<file path="src/rtl/cache_refill_controller.sv">
// cache_refill_controller: fetch-side cache miss sequencer (COMPARE/FETCH/ALLOCATE) with optional hit/miss statistics.
//   Optional statistics counters are built only when CACHE_STATS_EN is defined; otherwise CNT_HIT/CNT_MISS read 0.
//   Ports:
//     CLK        in   system clock, rising edge
//     RESET      in   asynchronous active-low reset
//     REQ        in   fetch request, sampled only in IDLE
//     HIT        in   combinational tag match from the cache
//     Access_MM  out  main-memory read enable (FETCH)
//     Refill_WE  out  one-cycle line-fill write (ALLOCATE)
//     STALL      out  holds PC / fetch stage
//     DONE       out  one-cycle pulse, Data_Cache valid
//     CONT       out  state encoding
//     CNT_HIT    out  first-compare hit count (saturating)
//     CNT_MISS   out  miss count (saturating)
module cache_refill_controller #(
  parameter int MM_LATENCY = 2,
  parameter int CNT_W = 20
) (
  input  logic             CLK,
  input  logic             RESET,
  input  logic             REQ,
  input  logic             HIT,
  output logic             Access_MM,
  output logic             Refill_WE,
  output logic             STALL,
  output logic             DONE,
  output logic [1:0]       CONT,
  output logic [CNT_W-1:0] CNT_HIT,
  output logic [CNT_W-1:0] CNT_MISS
);
  typedef enum logic [1:0] {IDLE = 2'b00, COMPARE = 2'b01, FETCH = 2'b10, ALLOCATE = 2'b11} state_t;
  state_t     state_q;
  logic [3:0] lat_q;
  logic       refill_q;
  always_ff @(posedge CLK or negedge RESET)
    if (!RESET) begin
      state_q  <= IDLE;
      lat_q    <= '0;
      refill_q <= 1'b0;
    end else begin
      case (state_q)
        IDLE: if (REQ) begin
          state_q  <= COMPARE;
          refill_q <= 1'b0;
        end
        COMPARE: if (HIT) state_q <= IDLE;
        else begin
          state_q <= FETCH;
          lat_q   <= 4'(MM_LATENCY - 1);
        end
        FETCH: begin
          lat_q   <= (lat_q == 4'd0) ? lat_q : lat_q - 4'd1;
          state_q <= (lat_q == 4'd0) ? ALLOCATE : FETCH;
        end
        default: begin
          refill_q <= 1'b1;
          state_q  <= COMPARE;
        end
      endcase
    end
  always_comb begin
    Access_MM = state_q == FETCH;
    Refill_WE = state_q == ALLOCATE;
    DONE      = state_q == COMPARE && HIT;
    STALL     = state_q == FETCH || state_q == ALLOCATE || (state_q == COMPARE && !HIT);
    CONT      = state_q;
  end
`ifdef CACHE_STATS_EN
  logic [CNT_W-1:0] hit_q, miss_q;
  // Re-compares after a refill (refill_q set) are not counted as hits or new misses.
  always_ff @(posedge CLK or negedge RESET)
    if (!RESET) begin
      hit_q  <= '0;
      miss_q <= '0;
    end else if (state_q == COMPARE && !refill_q) begin
      if (HIT && !(&hit_q)) hit_q <= hit_q + 1'b1;
      if (!HIT && !(&miss_q)) miss_q <= miss_q + 1'b1;
    end
  assign CNT_HIT  = hit_q;
  assign CNT_MISS = miss_q;
`else
  assign CNT_HIT  = '0;
  assign CNT_MISS = '0;
`endif
endmodule

</file>
<file path="config.mk">
export PLATFORM = asap7
export DESIGN_NAME = cache_refill_controller
export DESIGN_NICKNAME = d
export VERILOG_FILES = /design/src/rtl/cache_refill_controller.sv
export SDC_FILE = /design/constraint.sdc
export NUM_CORES = 1
export LEC_CHECK = 0
export BUFFER_PORTS_ARGS = -buffer_cell BUFx2_ASAP7_75t_R
export CAP_MARGIN = 20
export CORE_MARGIN = 3
export CORE_UTILIZATION = 43
export CORNER = BC
export DETAILED_ROUTE_END_ITERATION = 6
export PLACE_DENSITY_LB_ADDON = 0.25
export REMOVE_ABC_BUFFERS = 1
export SYNTH_ARGS = -nofsm -noshare
export SYNTH_HDL_FRONTEND = slang
export SYNTH_SLANG_ARGS = --single-unit
export TNS_END_PERCENT = 100
</file>
<file path="constraint.sdc">
# times in ps, capacitances in fF
create_clock -name CLK -period 330 [get_ports CLK]
set_input_delay 49.5 -clock CLK [delete_from_list [all_inputs] [get_ports CLK]]
set_output_delay 49.5 -clock CLK [all_outputs]
set_load 5 [all_outputs]
</file>
<file path="asap7_excerpts/config.mk">
# Some lines of asap7/config.mk
# The design's config.mk overrides what is set with ?=.
export DONT_USE_CELLS          = *x1p*_ASAP7* *xp*_ASAP7*
export DONT_USE_CELLS          += SDF* ICG*
export MIN_ROUTING_LAYER       ?= M2
export MIN_CLK_ROUTING_LAYER   ?= M4
export MAX_ROUTING_LAYER       ?= M7
</file>
<file path="asap7_excerpts/tech.lef">
# Some lines of asap7/lef/asap7_tech_1x_201209.lef
LAYER M2
  TYPE ROUTING ;
  DIRECTION HORIZONTAL ;
  WIDTH 0.018 ;
  PITCH 0.045 0.036 ;
END M2
LAYER M3
  TYPE ROUTING ;
  DIRECTION VERTICAL ;
  PITCH 0.036 ;
  WIDTH 0.018 ;
END M3
LAYER M4
  TYPE ROUTING ;
  DIRECTION HORIZONTAL ;
  PITCH 0.048 ;
  WIDTH 0.024 ;
END M4
LAYER M5
  TYPE ROUTING ;
  DIRECTION VERTICAL ;
  PITCH 0.048 ;
  WIDTH 0.024 ;
END M5
LAYER M6
  TYPE ROUTING ;
  DIRECTION HORIZONTAL ;
  PITCH 0.064 ;
  WIDTH 0.032 ;
END M6
LAYER M7
  TYPE ROUTING ;
  DIRECTION VERTICAL ;
  PITCH 0.064 ;
  WIDTH 0.032 ;
  TYPE ROUTING ;
  DIRECTION VERTICAL ;
END M7
# Some lines of asap7/lef/asap7sc7p5t_28_R_1x_220121a.lef
SITE asap7sc7p5t
  CLASS CORE ;
  SIZE 0.054 BY 0.270 ;
END asap7sc7p5t
</file>
<file path="asap7_excerpts/setRC.tcl">
# Some lines of asap7/setRC.tcl
# kohm/um and fF/um, for estimates until the routed wires are extracted.
set_layer_rc -layer M2 -resistance 4.62311E-02 -capacitance 1.84542E-01
set_layer_rc -layer M3 -resistance 3.63251E-02 -capacitance 1.53955E-01
set_layer_rc -layer M4 -resistance 2.03083E-02 -capacitance 1.89434E-01
set_layer_rc -layer M5 -resistance 1.93005E-02 -capacitance 1.71593E-01
set_layer_rc -layer M6 -resistance 1.18619E-02 -capacitance 1.76146E-01
set_layer_rc -layer M7 -resistance 1.25311E-02 -capacitance 1.47030E-01
set_wire_rc -signal -resistance 3.23151E-02 -capacitance 1.73323E-01
set_wire_rc -clock -resistance 5.13971E-02 -capacitance 1.44549E-01
</file>
<file path="asap7_excerpts/cells.lib">
/* Excerpt of the cell library that the flow read, with its values unchanged. It holds, for a
   selection of cell families, the type with the most total area after synthesis. Some cells of the
   worst setup path after synthesis are included. Delay tables are given for some arcs of that path.
   Units and nominal conditions, the same in each file, are given once. Other cells, attributes and
   tables are omitted. */
/* asap7/lib/NLDM/asap7sc7p5t_INVBUF_RVT_FF_nldm_220122.lib.gz */
library (asap7sc7p5t_INVBUF_RVT_FF_nldm_211120) {
  delay_model : table_lookup;
  capacitive_load_unit (1,ff);
  leakage_power_unit : "1pW";
  time_unit : "1ps";
  voltage_unit : "1V";
  input_threshold_pct_fall : 50;
  input_threshold_pct_rise : 50;
  nom_temperature : 0;
  nom_voltage : 0.77;
  output_threshold_pct_fall : 50;
  output_threshold_pct_rise : 50;
  slew_lower_threshold_pct_fall : 10;
  slew_lower_threshold_pct_rise : 10;
  slew_upper_threshold_pct_fall : 90;
  slew_upper_threshold_pct_rise : 90;
  operating_conditions (PVT_0P77V_0C) {
    process : 1;
    temperature : 0;
    voltage : 0.77;
  }
  lu_table_template (delay_template_7x7_x1) {
    variable_1 : input_net_transition;
    variable_2 : total_output_net_capacitance;
  }
  cell (BUFx2_ASAP7_75t_R) {
    area : 0.0729;
    leakage_power () {
      value : 86.9786;
    }
    pin (Y) {
      direction : output;
      function : "A";
      max_capacitance : 92.16;
    }
    pin (A) {
      direction : input;
      capacitance : 0.577042;
    }
  }
  cell (BUFx6f_ASAP7_75t_R) {
    area : 0.1458;
    pin (Y) {
      direction : output;
      function : "A";
      max_capacitance : 184.32;
      timing () {
        related_pin : "A";
        timing_sense : positive_unate;
        timing_type : combinational;
        cell_fall (delay_template_7x7_x1) {
          index_1 ("5, 10, 20, 40, 80, 160, 320");
          index_2 ("2.88, 5.76, 11.52, 23.04, 46.08, 92.16, 184.32");
          values ( \
            "11.6621, 13.293, 16.0337, 20.8956, 30.1405, 48.369, 84.7359", \
            "13.3651, 14.9841, 17.745, 22.5971, 31.841, 50.0699, 86.4332", \
            "16.4406, 18.0847, 20.795, 25.6444, 34.9128, 53.1437, 89.5148", \
            "20.8547, 22.59, 25.426, 30.38, 39.6808, 57.9089, 94.2168", \
            "27.0463, 28.9333, 31.9833, 37.1106, 46.4456, 64.7215, 101.006", \
            "35.7222, 37.8226, 41.1084, 46.4533, 55.8543, 74.0139, 110.301", \
            "48.2373, 50.5824, 54.2681, 60.1279, 69.7688, 87.9994, 124.265" \
          );
        }
      }
    }
    pin (A) {
      direction : input;
      capacitance : 1.33316;
    }
  }
}
/* asap7/lib/NLDM/asap7sc7p5t_SIMPLE_RVT_FF_nldm_211120.lib.gz */
library (asap7sc7p5t_SIMPLE_RVT_FF_nldm_250407) {
  lu_table_template (delay_template_7x7) {
    variable_1 : input_net_transition;
    variable_2 : total_output_net_capacitance;
  }
  cell (AND3x1_ASAP7_75t_R) {
    area : 0.08748;
    cell_leakage_power : 64.4823;
    leakage_power () {
      value : 64.4823;
    }
    pin (Y) {
      direction : output;
      function : "(A * B * C)";
      max_capacitance : 46.08;
      timing () {
        related_pin : "B";
        timing_sense : positive_unate;
        timing_type : combinational;
        cell_rise (delay_template_7x7) {
          index_1 ("5, 10, 20, 40, 80, 160, 320");
          index_2 ("0.72, 1.44, 2.88, 5.76, 11.52, 23.04, 46.08");
          values ( \
            "16.7725, 19.377, 23.8259, 31.8249, 47.072, 77.2787, 137.556", \
            "17.7186, 20.3156, 24.7689, 32.771, 48.0234, 78.2219, 138.515", \
            "19.5793, 22.1907, 26.653, 34.652, 49.9277, 80.1295, 140.418", \
            "22.2795, 24.9614, 29.5257, 37.6974, 53.023, 83.2383, 143.532", \
            "26.2325, 28.9676, 33.5729, 41.7565, 57.2065, 87.5833, 147.897", \
            "31.7725, 34.6854, 39.4779, 47.7063, 63.1082, 93.4879, 153.993", \
            "39.2848, 42.629, 47.7858, 56.3258, 71.9671, 102.407, 162.912" \
          );
        }
      }
    }
    pin (A) {
      direction : input;
      capacitance : 0.653322;
    }
    pin (B) {
      direction : input;
      capacitance : 0.612447;
    }
    pin (C) {
      direction : input;
      capacitance : 0.645417;
    }
  }
}
/* asap7/lib/NLDM/asap7sc7p5t_SEQ_RVT_FF_nldm_220123.lib */
library (asap7sc7p5t_SEQ_RVT_FF_nldm_220123) {
  cell (DFFASRHQNx1_ASAP7_75t_R) {
    area : 0.37908;
    leakage_power () {
      value : 190.671;
    }
    pin (QN) {
      direction : output;
      function : "IQN";
      max_capacitance : 46.08;
    }
    pin (CLK) {
      direction : input;
      capacitance : 0.503152;
    }
    pin (D) {
      direction : input;
      capacitance : 0.623429;
    }
    pin (RESETN) {
      direction : input;
      capacitance : 0.802909;
    }
    pin (SETN) {
      direction : input;
      capacitance : 1.16446;
    }
    ff (IQN,IQNN) {
      clear : "!SETN";
      clocked_on : "CLK";
      next_state : "!D";
      preset : "!RESETN";
    }
  }
}
</file>
=== Use of the excerpt's cells after synthesis ===
{| class="wikitable"
|+ Cells by type
! cell !! count !! area of all instances (sq um)
|-
| BUFx2 || 40 || 2.916
|-
| DFFASRHQNx1 || 6 || 2.274
|-
| AND3x1 || 3 || 0.262
|-
| BUFx6f || 1 || 0.146
|-
| other types (16) || 26 || 2.464
|-
| total || 76 || 8.063
|}

=== Cell delays on the worst setup path before layout ===
No wires, ideal clock.

* Path type: register -> output
* Launch clock arrival: 0.0 ps

{| class="wikitable"
|+ Arc by arc
! cell !! arc !! edges !! slew at the input (ps) !! load capacitance (fF) !! arc delay (ps) !! arrival at the output (ps)
|-
| DFFASRHQNx1 || CLK->QN || rise->fall || 0.0 || 1.33 || 38.3 || 38.3
|-
| BUFx6f || A->Y || fall->fall || 18.3 || 8.42 || 18.8 || 57.1
|-
| INVx2 || A->Y || fall->rise || 10.8 || 7.56 || 15.0 || 72.1
|-
| AND3x1 || B->Y || rise->rise || 24.2 || 5.00 || 33.2 || 105.3
|}

* Arrival: 105.3 ps
* Data required time: 280.5 ps
* Path slack: 175.2 ps

==> results_dict.tcl <==
set metrics [dict create \
    status "completed" \
    dr_wl_m3_um 79 \
    final_area_um2 8.56 \
    r2r_end "lat_q[2]" \
    setup_viol 0 \
    synth_compound_area_share_pct 15.9 \
    start_kind "flop" \
    overflow 0 \
    r2r_start "CONT[1]" \
    hold_viol 0 \
    path_max_fanout 11 \
    place.gp.congestion 0.474 \
    cts.sinks 6 \
    avgSynthCellArea_um2 0.106 \
    netlist.top_cell.by_area "BUFx2" \
    synth_comb_area_leader "buffers and inverters" \
    drc 0 \
    min_path_type "input pin to async pin" \
    via_per_inst 4.13 \
    vias 495 \
    wire_per_inst_um 1.98 \
    yosys_warnings 1 \
    clk_latency_ps 26 \
    gr-usage-all-layers_pct 2.65 \
    fin_hold_ws_ps 18.4 \
    min_period_ps 211 \
    grt_pass1_vias 493 \
    slew_headroom_pct 76.0 \
    grt_pass1_wl_um 322 \
    grtUsagem2_pct 3.48 \
    routed_wl_um 238 \
    leakagePower_nw 2.71 \
    cts_resized 0 \
    grt_max_degree 12 \
    start_util_pct 46.7 \
    drv_slew 0 \
    max_cap_violations 0 \
    num-fill-cells 110 \
    critPathKind "flop to output port" \
    first_pass_iters 2 \
    ant_nets 0 \
    num_rows 15 \
    ff2ff_setup_slack_ps 186 \
    yosysSeqAreaShare_pct 28.2 \
    rr_worst_depth 3 \
    finalCritPeriodShare_pct 64.1 \
    synth_cell_types 20 \
    drt_iter0_drc 6 \
    cts_hold_buf 0 \
    syn-instance-count 76 \
    finalPower_mw 0.208 \
    cts_buffer_depth 2 \
    portBuffers 9 \
    p_per_area_nw_per_um2 24300 \
    dr_wl_m4_um 70 \
    busiest_layer "M4" \
    dp.final_hpwl_um 220 \
    synth_xor_area_share_pct 0 \
    post-cts-setup-buffer-count 0 \
    fin_tns_setup_ps 0 \
    cp_data_arrival_time_ps 162 \
    fmaxAchievable_mhz 4730 \
    numCtsBuffers 3 \
    drive_gt1_share_pct 20.0 \
    ir_drop_mv 4.59 \
    synth-seq-cells 6 \
    die-width_um 10.3 \
    core_area_um2 17.3 \
    syn2layout_area_growth_pct 6.14 \
    clk_pin_slew_ps 9 \
    nets 96 \
    cp-end-kind "output port" \
    m3_usage_pct 3.76 \
    htree_levels 1 \
    rsz0062_at_grt "no" \
    netlist_area_um2 8.06 \
    worst_clock_skew_ps 1.06 \
    synth_top_area_share_pct 36.2 \
    synth_fa_ha_area_share_pct 0 \
    cts_tree "done" \
    m4_usage_pct 4.18 \
    cts_root_buf "BUFx2" \
    place_area_um2 8.34 \
    worst_ep_required_time_ps 281 \
    diodes 0 \
    drt-m2-wl_um 58 \
    die_y_um 10.3 \
    synth_area_leaders "BUFx2 36%, DFFASRHQNx1 28%, AND3x1 3.3%, AO21x1 3.3%, NOR2x1 3.3%" \
    cp-startpoint "CONT[1]" \
    ioPinCount 50 \
    synth-simple-area-share_pct 13.0 \
    dieArea_um2 107 \
    worst_pin_slew_ps 76.6 \
]
[cell families after synthesis]
kind of cell	after synthesis
AOI/OAI and AO/OA	11
buffers and inverters	46
DFF	6
other	2
and+or+nand+nor	11
[cell type report]
| type | instances | area (um^2) | share of cell area, % |
|---|---|---|---|
| Multi-Input combinational cell | 22 | 2.33 | 27.3 |
| Sequential cell | 6 | 2.27 | 26.6 |
| Tie cell | 46 | 2.01 | 23.5 |
| Tap cell | 30 | 0.875 | 10.2 |
| Timing Repair Buffer | 9 | 0.656 | 7.67 |
| Clock buffer | 3 | 0.219 | 2.56 |
| Inverter | 4 | 0.190 | 2.21 |
[worst max-delay path, stage by stage (launching register included)]
cell	delay, ps
DFFASRHQNx1	71
INVx1	22
AND2x2	22
BUFx2	20
[per-stage QoR]
stage	std cells	utilization [%]	setup WS [ps]
global route	120	49.5	112
global placement	117	48.3	147
CTS	120	49.5	118
floorplan	78	-	145
detailed placement	117	48.3	147
finish	120	49.5	119
[cells in the final DEF (no fill, tap or decap), drive strengths merged]
master     synthesis  layout
AND2               2       2
AO21               3       3
AOI21              2       2
TIEHI              1       6
OR3                1       1
NOR3               1       1
AO22               1       1
DFFASRHQN          6       6
AND3               3       3
TIELO              1      40
AND4               1       1
NOR2               3       3
INV                4       4
BUF               42      12
AOI221             1       1
OA21               2       2
OAI21              2       2
[per-layer routing]
layer	vias up	part of all wire, %
M3	53	33
M4	25	29
M2	234	24
M5	0	13
M7	-	0
M6	0	0
M1	183	-
[power by group]
| group | internal [mW] | leakage, nW | switching (mW) |
|---|---|---|---|
| registers | 0.0382 | 0.669 | 0.0252 |
| clock network | 0.0121 | 0.130 | 0.00951 |
| logic | 0.0462 | 1.91 | 0.0771 |
[how the worst max path moves through the flow]
stage | end | slack, ps | cells after the start
global route | Access_MM | 112 | 3
CTS | Access_MM | 118 | 3
global placement | Access_MM | 147 | 3
floorplan | Access_MM | 145 | 2
detailed placement | Access_MM | 147 | 3
finish | Access_MM | 119 | 3
[flip-flops by register name (all words and copies together), names as in the netlist]
register  cells
lat_q         4
CONT          2
[synthesized netlist by cell type (all sizes together)]
cell / n
BUF: 42
DFFASRHQN: 6
INV: 4
AND3: 3
AO21: 3
NOR2: 3
AND2: 2
AOI21: 2
OA21: 2
OAI21: 2
AND4: 1
AO22: 1
AOI221: 1
NOR3: 1
OR3: 1
TIEHI: 1
TIELO: 1
Note: power is estimated with default switching activity, not from simulation.
